===== config.mk =====
export PLATFORM = ihp-sg13g2
export DESIGN_NAME = axi_inf_burst_scheduler_flat
export DESIGN_NICKNAME = d
export VERILOG_FILES = /design/src/rtl/axi_inf_burst_scheduler_if.sv /design/src/rtl/axi_inf_burst_scheduler.sv /design/src/flat_wrapper.sv
export SDC_FILE = /design/constraint.sdc
export NUM_CORES = 1
export LEC_CHECK = 0
export BUFFER_PORTS_ARGS = -buffer_cell sg13g2_buf_2
export CORE_MARGIN = 24
export CORE_UTILIZATION = 35
export DETAILED_ROUTE_END_ITERATION = 12
export HOLD_SLACK_MARGIN = 0.02
export PLACE_DENSITY_LB_ADDON = 0.25
export REMOVE_ABC_BUFFERS = 1
export SLEW_MARGIN = 25
export SYNTH_ARGS = -nofsm -noshare
export SYNTH_HDL_FRONTEND = slang
export SYNTH_SLANG_ARGS = --single-unit

===== constraint.sdc =====
create_clock -name axi_aclk -period 3.7 [get_ports axi_aclk]
set_clock_uncertainty 0.05 [all_clocks]
set_input_delay 0.185 -clock axi_aclk [delete_from_list [all_inputs] [get_ports axi_aclk]]
set_output_delay 0.185 -clock axi_aclk [all_outputs]
set_load 0.02 [all_outputs]

===== src/rtl/axi_inf_burst_scheduler_if.sv =====
// Command and core-request bundle between the DMA channel front-ends, the burst scheduler and the AXI state core.
// The master modport is the scheduler side; the slave modport is the front-end/core side.
interface axi_inf_burst_scheduler_if #(
    parameter int unsigned NCH   = 2,
    parameter int unsigned ASIZE = 32,
    parameter int unsigned LSIZE = 10,
    parameter int unsigned TSIZE = 24
);
    logic [NCH-1:0]       cmd_valid;
    logic [NCH-1:0]       cmd_ready;
    logic [NCH*ASIZE-1:0] cmd_addr;
    logic [NCH*TSIZE-1:0] cmd_len;
    logic [NCH-1:0]       cmd_done;
    logic [NCH-1:0]       cmd_err;
    logic                 busy;
    logic [NCH-1:0]       grant;
    logic                 core_req;
    logic [LSIZE-1:0]     core_len;
    logic [ASIZE-1:0]     core_addr;
    logic                 core_resp;
    logic                 core_done;
    logic                 core_pend;

    modport master (
        input  cmd_valid, cmd_addr, cmd_len, core_resp, core_done, core_pend,
        output cmd_ready, cmd_done, cmd_err, busy, grant, core_req, core_len, core_addr
    );

    modport slave (
        output cmd_valid, cmd_addr, cmd_len, core_resp, core_done, core_pend,
        input  cmd_ready, cmd_done, cmd_err, busy, grant, core_req, core_len, core_addr
    );
endinterface


===== src/rtl/axi_inf_burst_scheduler.sv =====
// Splits per-channel DMA commands into AXI bursts and round-robins them onto one shared AXI state core.
// Define AXI4K_SPLIT_EN to additionally cap every burst at the next 4 KB boundary.
module axi_inf_burst_scheduler #(
    parameter int unsigned NCH       = 2,
    parameter int unsigned ASIZE     = 32,
    parameter int unsigned LSIZE     = 10,
    parameter int unsigned TSIZE     = 24,
    parameter int unsigned MAX_BURST = 64,
    parameter int unsigned BEAT_LOG2 = 5
) (
    input  logic                        axi_aclk,
    input  logic                        axi_resetn,
    axi_inf_burst_scheduler_if.master   bus
);
    localparam int unsigned CW = (NCH > 1) ? $clog2(NCH) : 1;

    typedef enum logic [1:0] {ARB = 2'd0, ISSUE = 2'd1, WAIT_DONE = 2'd2, UPDATE = 2'd3} state_t;

    state_t           state, state_nxt;
    logic [NCH-1:0]   active, active_n, err, err_n;
    logic [ASIZE-1:0] addr [NCH];
    logic [ASIZE-1:0] addr_n [NCH];
    logic [TSIZE-1:0] remain [NCH];
    logic [TSIZE-1:0] remain_n [NCH];
    logic [CW-1:0]    last_gnt, last_n, gidx, gidx_n, pick;
    logic             pend_d, burst_fail, fail_n, any_active;
    logic [NCH-1:0]   grant_q, grant_n, done_q, done_n, errp_q, errp_n;
    logic             core_req_q, req_n;
    logic [LSIZE-1:0] core_len_q, len_n, blen;
    logic [ASIZE-1:0] core_addr_q, caddr_n, addr_sel, upd_addr;
    logic [TSIZE-1:0] rem_sel, upd_rem;
    logic [12:0]      blen_w;
    int unsigned      idx;
`ifdef AXI4K_SPLIT_EN
    logic [12:0]      beats_4k;
`endif

    assign any_active    = |active;
    assign bus.cmd_ready = ~active;
    assign bus.busy      = any_active | (state != ARB);
    assign bus.grant     = grant_q;
    assign bus.cmd_done  = done_q;
    assign bus.cmd_err   = errp_q;
    assign bus.core_req  = core_req_q;
    assign bus.core_len  = core_len_q;
    assign bus.core_addr = core_addr_q;

    // Round robin: first active channel searching from last_gnt+1 with wrap
    always_comb begin
        pick = '0;
        idx  = 0;
        for (int unsigned k = NCH; k > 0; k--) begin
            idx = 32'(last_gnt) + k;
            if (idx >= NCH) idx = idx - NCH;
            if (active[CW'(idx)]) pick = CW'(idx);
        end
    end

    // Burst length for the picked channel
    always_comb begin
        rem_sel  = remain[pick];
        addr_sel = addr[pick];
        blen_w   = 13'(MAX_BURST);
        if (rem_sel < TSIZE'(MAX_BURST)) blen_w = 13'(rem_sel);
`ifdef AXI4K_SPLIT_EN
        beats_4k = 13'((13'd4096 - {1'b0, addr_sel[11:0]}) >> BEAT_LOG2);
        if (beats_4k < blen_w) blen_w = beats_4k;
`endif
        blen = LSIZE'(blen_w);
    end

    always_ff @(posedge axi_aclk or negedge axi_resetn) begin
        if (!axi_resetn) state <= ARB;
        else             state <= state_nxt;
    end

    always_comb begin
        state_nxt = state;
        case (state)
            ARB:       if (any_active) state_nxt = ISSUE;
            ISSUE:     if (bus.core_resp) state_nxt = WAIT_DONE;
            WAIT_DONE: if (pend_d && !bus.core_pend) state_nxt = UPDATE;
            UPDATE:    state_nxt = ARB;
            default:   state_nxt = ARB;
        endcase
    end

    // Next values of channel state and registered outputs
    always_comb begin
        active_n = active;
        err_n    = err;
        addr_n   = addr;
        remain_n = remain;
        grant_n  = grant_q;
        gidx_n   = gidx;
        last_n   = last_gnt;
        done_n   = '0;
        errp_n   = '0;
        req_n    = core_req_q;
        len_n    = core_len_q;
        caddr_n  = core_addr_q;
        fail_n   = burst_fail;
        upd_addr = addr[gidx] + (ASIZE'(core_len_q) << BEAT_LOG2);
        upd_rem  = remain[gidx] - TSIZE'(core_len_q);

        for (int i = 0; i < NCH; i++) begin
            if (bus.cmd_valid[i] && !active[i]) begin
                if (bus.cmd_len[i*TSIZE +: TSIZE] != '0) begin
                    active_n[i] = 1'b1;
                    addr_n[i]   = bus.cmd_addr[i*ASIZE +: ASIZE];
                    remain_n[i] = bus.cmd_len[i*TSIZE +: TSIZE];
                end else begin
                    done_n[i] = 1'b1;
                end
            end
        end

        case (state)
            ARB: if (any_active) begin
                grant_n = NCH'(1) << pick;
                gidx_n  = pick;
                last_n  = pick;
                req_n   = 1'b1;
                len_n   = blen;
                caddr_n = addr_sel;
                fail_n  = 1'b0;
            end
            ISSUE:     if (bus.core_resp) req_n = 1'b0;
            WAIT_DONE: if (pend_d && !bus.core_pend) fail_n = !bus.core_done;
            UPDATE: begin
                addr_n[gidx]   = upd_addr;
                remain_n[gidx] = upd_rem;
                grant_n        = '0;
                if (upd_rem == '0) begin
                    done_n[gidx]   = 1'b1;
                    errp_n[gidx]   = err[gidx] | burst_fail;
                    active_n[gidx] = 1'b0;
                    err_n[gidx]    = 1'b0;
                end else begin
                    err_n[gidx] = err[gidx] | burst_fail;
                end
            end
            default: ;
        endcase
    end

    always_ff @(posedge axi_aclk or negedge axi_resetn) begin
        if (!axi_resetn) begin
            active      <= '0;
            err         <= '0;
            for (int i = 0; i < NCH; i++) begin
                addr[i]   <= '0;
                remain[i] <= '0;
            end
            last_gnt    <= CW'(NCH - 1);
            gidx        <= '0;
            pend_d      <= 1'b0;
            burst_fail  <= 1'b0;
            grant_q     <= '0;
            done_q      <= '0;
            errp_q      <= '0;
            core_req_q  <= 1'b0;
            core_len_q  <= '0;
            core_addr_q <= '0;
        end else begin
            active      <= active_n;
            err         <= err_n;
            addr        <= addr_n;
            remain      <= remain_n;
            last_gnt    <= last_n;
            gidx        <= gidx_n;
            pend_d      <= bus.core_pend;
            burst_fail  <= fail_n;
            grant_q     <= grant_n;
            done_q      <= done_n;
            errp_q      <= errp_n;
            core_req_q  <= req_n;
            core_len_q  <= len_n;
            core_addr_q <= caddr_n;
        end
    end
endmodule


===== src/flat_wrapper.sv =====
// flat-port wrapper written by rule: the top's interface ports become plain ports
module axi_inf_burst_scheduler_flat 
#(
    parameter int unsigned NCH       = 2,
    parameter int unsigned ASIZE     = 32,
    parameter int unsigned LSIZE     = 10,
    parameter int unsigned TSIZE     = 24,
    parameter int unsigned MAX_BURST = 64,
    parameter int unsigned BEAT_LOG2 = 5
)
  (axi_aclk, axi_resetn, bus_cmd_valid, bus_cmd_addr, bus_cmd_len, bus_core_resp, bus_core_done, bus_core_pend, bus_cmd_ready, bus_cmd_done, bus_cmd_err, bus_busy, bus_grant, bus_core_req, bus_core_len, bus_core_addr);
  axi_inf_burst_scheduler_if #(.NCH(NCH), .ASIZE(ASIZE), .LSIZE(LSIZE), .TSIZE(TSIZE)) bus_i ();
  input  logic axi_aclk;
  input  logic axi_resetn;
  input wire logic [$bits(bus_i.cmd_valid)-1:0] bus_cmd_valid;
  input wire logic [$bits(bus_i.cmd_addr)-1:0] bus_cmd_addr;
  input wire logic [$bits(bus_i.cmd_len)-1:0] bus_cmd_len;
  input wire logic [$bits(bus_i.core_resp)-1:0] bus_core_resp;
  input wire logic [$bits(bus_i.core_done)-1:0] bus_core_done;
  input wire logic [$bits(bus_i.core_pend)-1:0] bus_core_pend;
  output wire logic [$bits(bus_i.cmd_ready)-1:0] bus_cmd_ready;
  output wire logic [$bits(bus_i.cmd_done)-1:0] bus_cmd_done;
  output wire logic [$bits(bus_i.cmd_err)-1:0] bus_cmd_err;
  output wire logic [$bits(bus_i.busy)-1:0] bus_busy;
  output wire logic [$bits(bus_i.grant)-1:0] bus_grant;
  output wire logic [$bits(bus_i.core_req)-1:0] bus_core_req;
  output wire logic [$bits(bus_i.core_len)-1:0] bus_core_len;
  output wire logic [$bits(bus_i.core_addr)-1:0] bus_core_addr;
  assign bus_i.cmd_valid = bus_cmd_valid;
  assign bus_i.cmd_addr = bus_cmd_addr;
  assign bus_i.cmd_len = bus_cmd_len;
  assign bus_i.core_resp = bus_core_resp;
  assign bus_i.core_done = bus_core_done;
  assign bus_i.core_pend = bus_core_pend;
  assign bus_cmd_ready = bus_i.cmd_ready;
  assign bus_cmd_done = bus_i.cmd_done;
  assign bus_cmd_err = bus_i.cmd_err;
  assign bus_busy = bus_i.busy;
  assign bus_grant = bus_i.grant;
  assign bus_core_req = bus_i.core_req;
  assign bus_core_len = bus_i.core_len;
  assign bus_core_addr = bus_i.core_addr;
  axi_inf_burst_scheduler #(.NCH(NCH), .ASIZE(ASIZE), .LSIZE(LSIZE), .TSIZE(TSIZE), .MAX_BURST(MAX_BURST), .BEAT_LOG2(BEAT_LOG2)) u_core (.axi_aclk(axi_aclk), .axi_resetn(axi_resetn), .bus(bus_i));
endmodule

After elaboration in Yosys (flattened, before gate mapping)
Cells that the tools add are included.
{"block": "classes", "n_addsub": 6, "shift": 1, "n_mux": 69, "n_reduce_logical": 23, "n_bitwise": 10, "n_lt_le_gt_ge": 10, "eq_ne": 6}
{"cell": "32-bit 2-to-1 mux", "n": 11}
{"cell": "24-bit 2-to-1 mux", "n": 11}
{"cell": "64-bit bitwise mux", "n": 1}
{"cell": "64-bit 2-to-1 mux", "n": 1}
{"cell": "48-bit bitwise mux", "n": 1}
{"cell": "48-bit 2-to-1 mux", "n": 1}
{"cell": "24-bit nonzero test", "n": 2}
{"cell": "32-bit by 15-bit adder with 32-bit output", "n": 1}
{"cell": "32-bit demux with 1-bit select", "n": 1}
{"cell": "24-bit demux with 1-bit select", "n": 1}
{"cell": "24-bit logical NOT", "n": 1}
{"cell": "24-bit by 7-bit less-than comparator with 1-bit output (second input constant)", "n": 1}
{"cell": "24-bit by 10-bit subtractor with 24-bit output", "n": 1}
{"cell": "1-bit 2-to-1 mux", "n": 23}
{"cell": "2-bit 2-to-1 mux", "n": 11}
{"cell": "10-bit 2-to-1 mux", "n": 1}
{"cell": "3-bit AND reduction", "n": 3}
{"cell": "2-bit one-hot mux with 4 select lines", "n": 1}
{"cell": "2-bit nonzero test", "n": 4}
{"cell": "2-bit AND", "n": 3}
{"cell": "2-bit >= comparator (second input constant)", "n": 3}
{"cell": "1-bit by 2-bit less-than comparator with 1-bit output (second input constant)", "n": 3}
{"cell": "1-bit logical AND", "n": 5}
{"cell": "2-bit equality test (second input constant)", "n": 2}
{"cell": "other kinds (22)", "n": 32}
{"block": "totals", "regBits": 171, "in_bits": 119, "elab_cells": 142, "output_inout_bits": 52}

Logic depth before layout (Yosys ltp)
Gate-level depths: netlist of the first run.
{"block": "depth", "ltp_word": 13, "mapped_depth": 14, "mapped_depth_nobuf": 8}

Worst setup path before layout of the first run
Ideal clock, no wire load.
{"block": "synth_timing", "path_type": "register to register", "from": "register u_core.gidx", "to": "register u_core.active[0]", "n_path_buf": 5, "period_less_slack_ns": 1.808, "path_slack_ns": 1.892, "setup_ns": 0.131, "path_stages_with_launch": 13, "required_ns": 3.519, "t_arrival_ns": 1.627, "path_cell_list": "dfrbpq_1 > buf_16 > buf_8 > buf_4 > buf_2 > a21o_1 > nand3_1 > or3_1 > a221oi_1 > and4_2 > and4_2 > buf_1 > a22oi_1"}
{"block": "synth_via", "elab_chain_len": 8, "elab_cells_between_ends": 15, "cone_classes": "add/sub (1); order compare (2); mux (7); bitwise (3); reduce/logical (2)"}
{"item": "start: declaration", "line_no": "axi_inf_burst_scheduler.sv:25", "rtl": "logic [CW-1:0] last_gnt, last_n, gidx, gidx_n, pick;"}
{"item": "start signal: assignment", "line_no": "axi_inf_burst_scheduler.sv:171", "rtl": "gidx <= gidx_n;"}
{"item": "1-bit inverter with 2-bit output (not written as such) (tied with other cells)", "line_no": "axi_inf_burst_scheduler.sv:104", "rtl": "upd_rem = remain[gidx] - TSIZE'(core_len_q);"}
{"item": "24-bit 2-to-1 mux (not written as such) / 1-bit logical AND (equally long branches)", "line_no": "axi_inf_burst_scheduler.sv:104, axi_inf_burst_scheduler.sv:137"}
{"item": "24-bit 2-to-1 mux (not written as such) / 1-bit 2-to-1 mux (equally long branches)", "line_no": "axi_inf_burst_scheduler.sv:104, axi_inf_burst_scheduler.sv:137"}
{"item": "24-bit 2-to-1 mux (not written as such) / 1-bit demux with 1-bit select (equally long branches)", "line_no": "axi_inf_burst_scheduler.sv:104, axi_inf_burst_scheduler.sv:137"}
{"item": "24-bit by 10-bit subtractor with 24-bit output / 2-bit inverter (equally long branches)"}
{"item": "24-bit logical NOT / 2-bit AND (equally long branches)"}
{"item": "2-bit 2-to-1 mux *", "line_no": "axi_inf_burst_scheduler.sv:134", "rtl": "if (upd_rem == '0) begin"}
{"item": "2-bit 2-to-1 mux *", "line_no": "axi_inf_burst_scheduler.sv:118", "rtl": "case (state)"}
{"item": "named net u_core.active_n[0]", "line_no": "axi_inf_burst_scheduler.sv:20", "rtl": "logic [NCH-1:0] active, active_n, err, err_n;"}
{"item": "end signal: assignment", "line_no": "axi_inf_burst_scheduler.sv:166", "rtl": "active <= active_n;"}
{"item": "end: declaration", "line_no": "axi_inf_burst_scheduler.sv:20"}
Mark *: on every way through the listed nets, which the timed path passes. The rest lies on a longest branch. The select of a mux whose other input is x is not followed.
A chain may end at the register's enable or synchronous reset.

Worst setup path after layout of the first run
{"block": "layout_timing", "from": "input bus_cmd_len[47]", "to": "register u_core.addr[16] (netlist name)"}
{"block": "layout_via", "elab_chain_len": 5}
{"item": "start: declaration", "line_no": "flat_wrapper.sv:17", "rtl": "input wire logic [$bits(bus_i.cmd_len)-1:0] bus_cmd_len;"}
{"item": "24-bit nonzero test *", "line_no": "axi_inf_burst_scheduler.sv:108", "rtl": "if (bus.cmd_len[i*TSIZE +: TSIZE] != '0) begin"}
{"item": "32-bit 2-to-1 mux *", "line_no": "axi_inf_burst_scheduler.sv:108"}
{"item": "32-bit 2-to-1 mux *", "line_no": "axi_inf_burst_scheduler.sv:107", "rtl": "if (bus.cmd_valid[i] && !active[i]) begin"}
{"item": "64-bit bitwise mux", "line_no": "axi_inf_burst_scheduler.sv:131", "rtl": "addr_n[gidx] = upd_addr;"}
{"item": "64-bit 2-to-1 mux *", "line_no": "axi_inf_burst_scheduler.sv:118"}
{"item": "end signal: assignment", "line_no": "axi_inf_burst_scheduler.sv:168", "rtl": "addr <= addr_n;"}
{"item": "end: declaration", "line_no": "axi_inf_burst_scheduler.sv:21", "rtl": "logic [ASIZE-1:0] addr [NCH];"}
Mark *: on every way between the ends. The rest lies on a longest branch, timed or not.

==> results of run 1 <==
[placed cells by master, fill, tap and decap left out, drive strengths merged]
cell type    count
buf            337
dfrbpq         168
o21ai          122
nand2          121
dlygate4sd3    106
a21oi           89
mux2            69
nor2            68
a221oi          55
a22oi           54
inv             43
xnor2           35
nor3            30
nor4            28
a21o            23
and2            22
nand2b          19
nand3           18
nor2b           15
nand4           13
xor2             9
or2              9
or3              9
and3             8
nand3b           8
tielo            3
and4             3
or4              2
[where the power goes]
group | switching (mW) | internal, mW
registers | 0.404 | 3.36
logic | 1.55 | 1.06
clock network | 0.624 | 1.29
total | 2.57 | 5.71
[synthesized netlist by cell type, drive strengths merged]
| cell type | instances |
|---|---|
| nand4 | 13 |
| nor4 | 28 |
| xnor2 | 35 |
| nand2b | 19 |
| and2 | 22 |
| nor3 | 30 |
| tielo | 1 |
| mux2 | 69 |
| dfrbpq | 168 |
| a221oi | 55 |
| and4 | 3 |
| nor2 | 68 |
| inv | 35 |
| nor2b | 15 |
| a22oi | 54 |
| or4 | 2 |
| nand2 | 121 |
| or2 | 9 |
| xor2 | 9 |
| o21ai | 122 |
| or3 | 9 |
| a21o | 23 |
| and3 | 8 |
| buf | 111 |
| a21oi | 89 |
| nand3b | 8 |
| nand3 | 18 |
[how the worst max path moves through the flow]
| stage | cells past startpoint | endpoint | start | slack (ns) |
|---|---|---|---|---|
| floorplan | 6 | u_core.remain[21] | u_core.gidx | 0.32 |
| global placement | 10 | u_core.addr[16] | bus_cmd_len[47] | 1.04 |
| detailed placement | 10 | u_core.addr[16] | bus_cmd_len[47] | 1.01 |
| CTS | 11 | u_core.addr[16] | bus_cmd_len[47] | 1.04 |
| global route | 12 | u_core.addr[28] | bus_cmd_len[47] | 0.85 |
| finish | 11 | u_core.addr[16] | bus_cmd_len[47] | 1.02 |
[registers in the layout, summed over array words and instances (netlist names)]
signal and count:
u_core.last_gnt 1, u_core.bus.cmd_err 2, u_core.err 2, u_core.addr 64, u_core.remain 48, u_core.pend_d 1
u_core.bus.core_req 1, u_core.bus.cmd_done 2, u_core.active 2, u_core.bus.grant 2, u_core.gidx 1, u_core.state 2
u_core.bus.core_addr 32, u_core.bus.core_len 7, u_core.burst_fail 1
[final cells by class]
| cell class | count | area share [%] |
|---|---|---|
| multi-input combinational | 829 | 38.4 |
| sequential | 168 | 35.9 |
| clock buffer | 49 | 6.56 |
| clock inverter | 8 | 0.190 |
| timing repair buffer | 394 | 18.0 |
| tie | 3 | 0.0950 |
| inverter | 35 | 0.863 |
[routing by layer]
layer | track usage [%] | vias up | wire length [um]
Metal4 | 0.297 | 4 | 1710
Metal5 | 0 | - | 10
Metal3 | 14.5 | 253 | 23700
Metal2 | 20.6 | 4792 | 26200
Metal1 | - | 4922 | -
[timing repair]
action,4_1_cts,5_1_grt
hold buffers,92,14
endpoints found under the setup margin,0,0
hold endpoints to repair,92,14
setup buffers,0,0
[logic make-up (layout without fill, tap and decap cells)]
logic type      after synthesis  in the layout  share of synthesized area [%]
simple gates                373            373                           18.1
compound gates              343            343                           19.7
flops                       168            168                           45.1
buf+inv                     146            486                           6.61
mux                          69             69                           6.93
xor+xnor                     44             44                           3.50
other cells                   1              3                         0.0398
[through the flow]
step | power (mW) | utilization [%] | area, um2 | setup WS (ns)
CTS | 8.28 | 44.6 | 22700 | 1.04
floorplan | 5.34 | - | 17300 | 0.320
global placement | 6.27 | 38.6 | 19700 | 1.04
global route | 8.70 | 45.1 | 22900 | 0.852
finish | 8.29 | 45.1 | 22900 | 1.02
detailed placement | 6.29 | 38.6 | 19700 | 1.01
==> impl_metrics.ini, run 1 <==
[cts]
root_buffer = buf_8
numClockSinks = 168
clk_pin_slew_ns = 0.02
htree_levels = 5
clk_latency_ns = 0.39
cts_tree = built
cts_inserted_buffers = 49
post_cts_resized = 0
clockBufferDepth = 3

[detailed_routing]
via_per_inst = 6.71
wl_mm = 51.6
wire_per_inst_um = 34.7
postRouteAntennaNets = 0
drcViolationCount = 0
drt-initial-drc-count = 558
firstDrtPassIters = 5
num_vias = 9971

[grt]
grt_max_degree = 17
grt_pass1_vias = 10187
overflow = 0
antenna_found_initial = 0
grt_pass1_wl_mm = 75.9
track_usage_pct = 8.68

[timing]
grt_setup_unrepaired = no
setup_violations = 0
max_freq_mhz = 373
worst_slew_pin_slew_ns = 0.583
drv_fanout = 1
post-route-min-period_ns = 2.68
finalCritPeriodShare_pct = 72.4
drv_slew = 0
fin_setup_tns_ns = 0
final_hold_viol_count = 0
holdWs_ns = 0.0264
slew_headroom_pct = 76.7

[yosys]
synth_top_cell_by_area = dfrbpq_1
ys_types = 39
ys_seq_area_share_pct = 45.1
syn_area_um2 = 18200
netlist.area_leader.share_pct = 45.1
yosys-top-cells-area = dfrbpq_1 45%, mux2_1 6.2%, o21ai_1 6.1%
ys_ff_latch = 168
syn_inst = 1144
avgSynthCellArea_um2 = 16.0
synth_warnings = 1

[floorplan]
num_io_pins = 171
initial_core_util_pct = 35.9
tapcell.inserted = 0
die_w_um = 276
fp.dieH_um = 276
core_area_um2 = 50800
die_area_um2 = 76400
num_rows = 59

[place]
gp_congestion = 0.545
dp_cells = 1323
port_buffers = 167
hpwl_mm = 40.5

[finish]
fin_nets = 1599
ff_latch_area_um2 = 8230
area_growth_pct = 25.6
fillers = 3066
drive_gt1_share_pct = 16.4
layoutNonFillerInstCount = 1486
diodes = 0
multiInputGateArea_um2 = 8810

[worst_setup_path]
cp_max_fo = 8
path_cells = dlygate4sd3_1, buf_2, nor4_1, nand4_1, o21ai_1, buf_1, buf_1, buf_1, nor2_1, buf_1, a221oi_1
crit_path_end_kind = flop
cp-start-kind = input port
critPathBufInv = 6
crit_top_cell = buf_1
r2r-start = u_core.gidx
reg2reg_slack_ns = 1.07
crit_arrival_ns = 2.87
cpMaxStageDelayCell = o21ai_1
max_stage_delay_ns = 0.44
crit_family = buffers and inverters
path_class = in2reg
reg2reg_depth = 9
worst_ep_required_time_ns = 3.89
reg2reg_to = u_core.bus.cmd_err[0]

[power]
powerDensity_nw_per_um2 = 361
ir_drop_uv = 4130
p_leak_nw = 1900

[flow_run]
cap_violations = 0

[outcome]
status = finished, violations left
violations = fanout limit

[min_path]
hold_class = in2async
(Power assumes the default switching activity.)
==> run 2, diff against run 1 <==
Settings changed: ABC_AREA set to 1.
Clock period 3.7 ns to 2.6 ns, I/O delays scaled along.
==> run 2 against run 1 <==
Against the previous run:
- sequential power up 44%
- register-to-register slack worse by 0.93 ns
- clock power up 42%
- flip-flop and latch count unchanged
- the run still ends with fanout limit unresolved
- critical path depth up 10
==> impl_metrics.ini, run 2 <==
[worst_setup_path]
reg2reg_slack_ns = 0.14
cp-start-kind = flop
reg2reg_depth = 21
crit_start = u_core.gidx
path_class = reg2reg
reg2reg_to = u_core.remain[22]
cp_max_fo = 8
crit_arrival_ns = 2.68
worst_ep_required_time_ns = 2.83
r2r-start = u_core.gidx
crit_path_end_kind = flop
crit_path_end = u_core.remain[22]

[yosys]
yosys-top-cells-area = dfrbpq_1 49%, nand2_1 12%, o21ai_1 7.0%
synth_commonest_cells = 284 x nand2_1, 168 x dfrbpq_1, 130 x o21ai_1, 99 x inv_1, 87 x a22oi_1
synth_top_cell_by_area = dfrbpq_1
syn_area_um2 = 16900
ys_ff_latch = 168
synth_warnings = 1
ys.flop_type = dfrbpq_1
netlist.area_leader.share_pct = 48.7
syn_inst = 1164
ys_types = 34
synthMostInstantiatedCell = nand2_1
avgSynthCellArea_um2 = 14.5
ys_seq_area_share_pct = 48.7

[place]
hpwl_mm = 37.1
port_buffers = 167
gp_congestion = 0.550

[outcome]
status = finished, violations left
violations = fanout limit

[timing]
fin_setup_tns_ns = 0
drv_slew = 0
post-route-min-period_ns = 2.46
setup_violations = 0
final_hold_viol_count = 0
worst_slew_pin_slew_ns = 0.551
slew_headroom_pct = 78.0
max_freq_mhz = 407
grt_setup_unrepaired = yes
finalCritPeriodShare_pct = 94.5
drv_fanout = 1

[detailed_routing]
wl_metal3_mm = 22.4
wire_per_inst_um = 29.5
firstDrtPassIters = 5
wl_mm = 48.0
wl_metal2_mm = 24.0
postRouteAntennaNets = 0
via_per_inst = 5.96
wl_metal4_mm = 1.65
drt-initial-drc-count = 571
drcViolationCount = 0
num_vias = 9699

[power]
p_leak_nw = 1680
powerDensity_nw_per_um2 = 527
ir_drop_uv = 13200
p_comb_share_pct = 32.5
p_sw_share_pct = 30.6
netSwitchingPower_mw = 3.69
p_int_mw = 8.38
clock_power_share_pct = 22.5
p_total_mw = 12.1
seq_power_share_pct = 45.0

[grt]
grt_pass1_vias = 9891
overflow = 0
grt_max_degree = 17
grt_pass1_wl_mm = 71.5
track_usage_pct = 8.64
antenna_found_initial = 0

[finish]
layout_common_cells = 269 x nand2_1, 181 x buf_2, 167 x dfrbpq_1
multiInputGateArea_um2 = 7670
largest_register = u_core.addr
post-route-util_pct = 48.5
area_growth_pct = 35.6
fillers = 2779
fin_nets = 1741
ff_latch_area_um2 = 8230
drive_gt1_share_pct = 17.6
diodes = 0
layout_commonest_cell = nand2_1
largest_reg_flops = 64

[min_path]
hold_class = in2reg
holdPathStages = 2

[cts]
cts_tree = built
clockBufferDepth = 3
clk_latency_ns = 0.39
clk_pin_slew_ns = 0.03
cts_inserted_buffers = 49
htree_levels = 5
root_buffer = buf_8
numClockSinks = 168

[floorplan]
die_area_um2 = 71700
num_io_pins = 171
fp.dieH_um = 268
die_w_um = 268
num_rows = 57
tapcell.inserted = 0
core_area_um2 = 47300
initial_core_util_pct = 35.7

[flow_run]
cap_violations = 0
## run 2: cell count changes after synthesis, sizes merged, moves of 53 or more
cell,change
nand3,+53
a221oi,-55
a21oi,-56
mux2,-58
nand2,+176
inv,+65
## run 2: how the worst min path moves through the flow
stage                         start           endpoint  slack, ns
floorplan             bus_core_pend      u_core.pend_d       0.11
global placement      bus_core_pend      u_core.pend_d       0.18
detailed placement    bus_core_pend      u_core.pend_d       0.18
CTS                 bus_cmd_len[21]  u_core.remain[45]       0.02
global route          bus_core_pend      u_core.pend_d        0.1
finish                bus_core_pend      u_core.pend_d       0.17
## run 2: power groups by stage
stage / registers (mW) / clock network, mW / logic (mW)
finish: 5.43 / 2.72 / 3.92
global route: 5.51 / 2.87 / 4.37
CTS: 5.42 / 2.73 / 3.79
detailed placement: 5.44 / 0 / 3.67
global placement: 5.44 / 0 / 3.62
floorplan: 5.42 / 0 / 2.21
## run 2: area by class of cell
cell class              instances  share of cell area, %
clock inverters                 8                  0.190
tie cells                       3                 0.0950
repair buffers                467                   21.3
clock buffers                  49                   6.56
multi-input cells             833                   33.5
flip-flops and latches        168                   35.9
inverters                     100                   2.41
## run 2: kinds of logic (layout without fill, tap and decap cells)
kind of cell	count (synthesis)	in the layout	share of synthesized area, %
buffers and inverters	162	624	6.41
other	1	3	0.0430
muxes	11	11	1.18
and+or+nand+nor	533	533	25.9
AOI/OAI and AO/OA	254	254	14.7
DFF	168	168	48.7
xor gates and xnor gates	35	35	3.01
## run 2: metal layers
layer	vias up	share of wire [%]	track usage, %
Metal4	2	3.4	0.0298
Metal3	262	47	14.5
Metal5	-	0.0083	0
Metal2	4478	50	20.6
Metal1	4957	-	-
## run 2: repair_timing
item,in CTS,in global routing
hold buffers,113,5
setup buffers,0,21
endpoints found under the setup margin,0,36
resized for setup,0,33
hold endpoints to repair,116,5
## run 2: per-stage QoR
step	setup WS [ns]	hold slack, ns	cell area (um2)	instances
floorplan	-1.46	0.112	16400	1104
global placement	0.0822	0.178	19100	1432
detailed placement	0.0860	0.179	19100	1432
CTS	0.0638	0.0224	22500	1602
global route	-0.0549	0.0967	22900	1628
finish	0.143	0.172	22900	1628
## run 2: worst max-delay path: stages, from the launching register on
cell and delay, ns:
dfrbpq_2 0.21, inv_4 0.05, buf_16 0.08, buf_8 0.07, buf_2 0.11, buf_2 0.14, buf_1 0.15, nand2b_1 0.08
o21ai_1 0.06, nand4_1 0.18, nor3_2 0.18, nand4_1 0.13, buf_2 0.11, nor3_2 0.13, nand2_2 0.09, nor3_2 0.12
buf_2 0.13, nand2_2 0.08, nand2_2 0.04, nand2_2 0.06, nand2_2 0.04, nand2_2 0.04
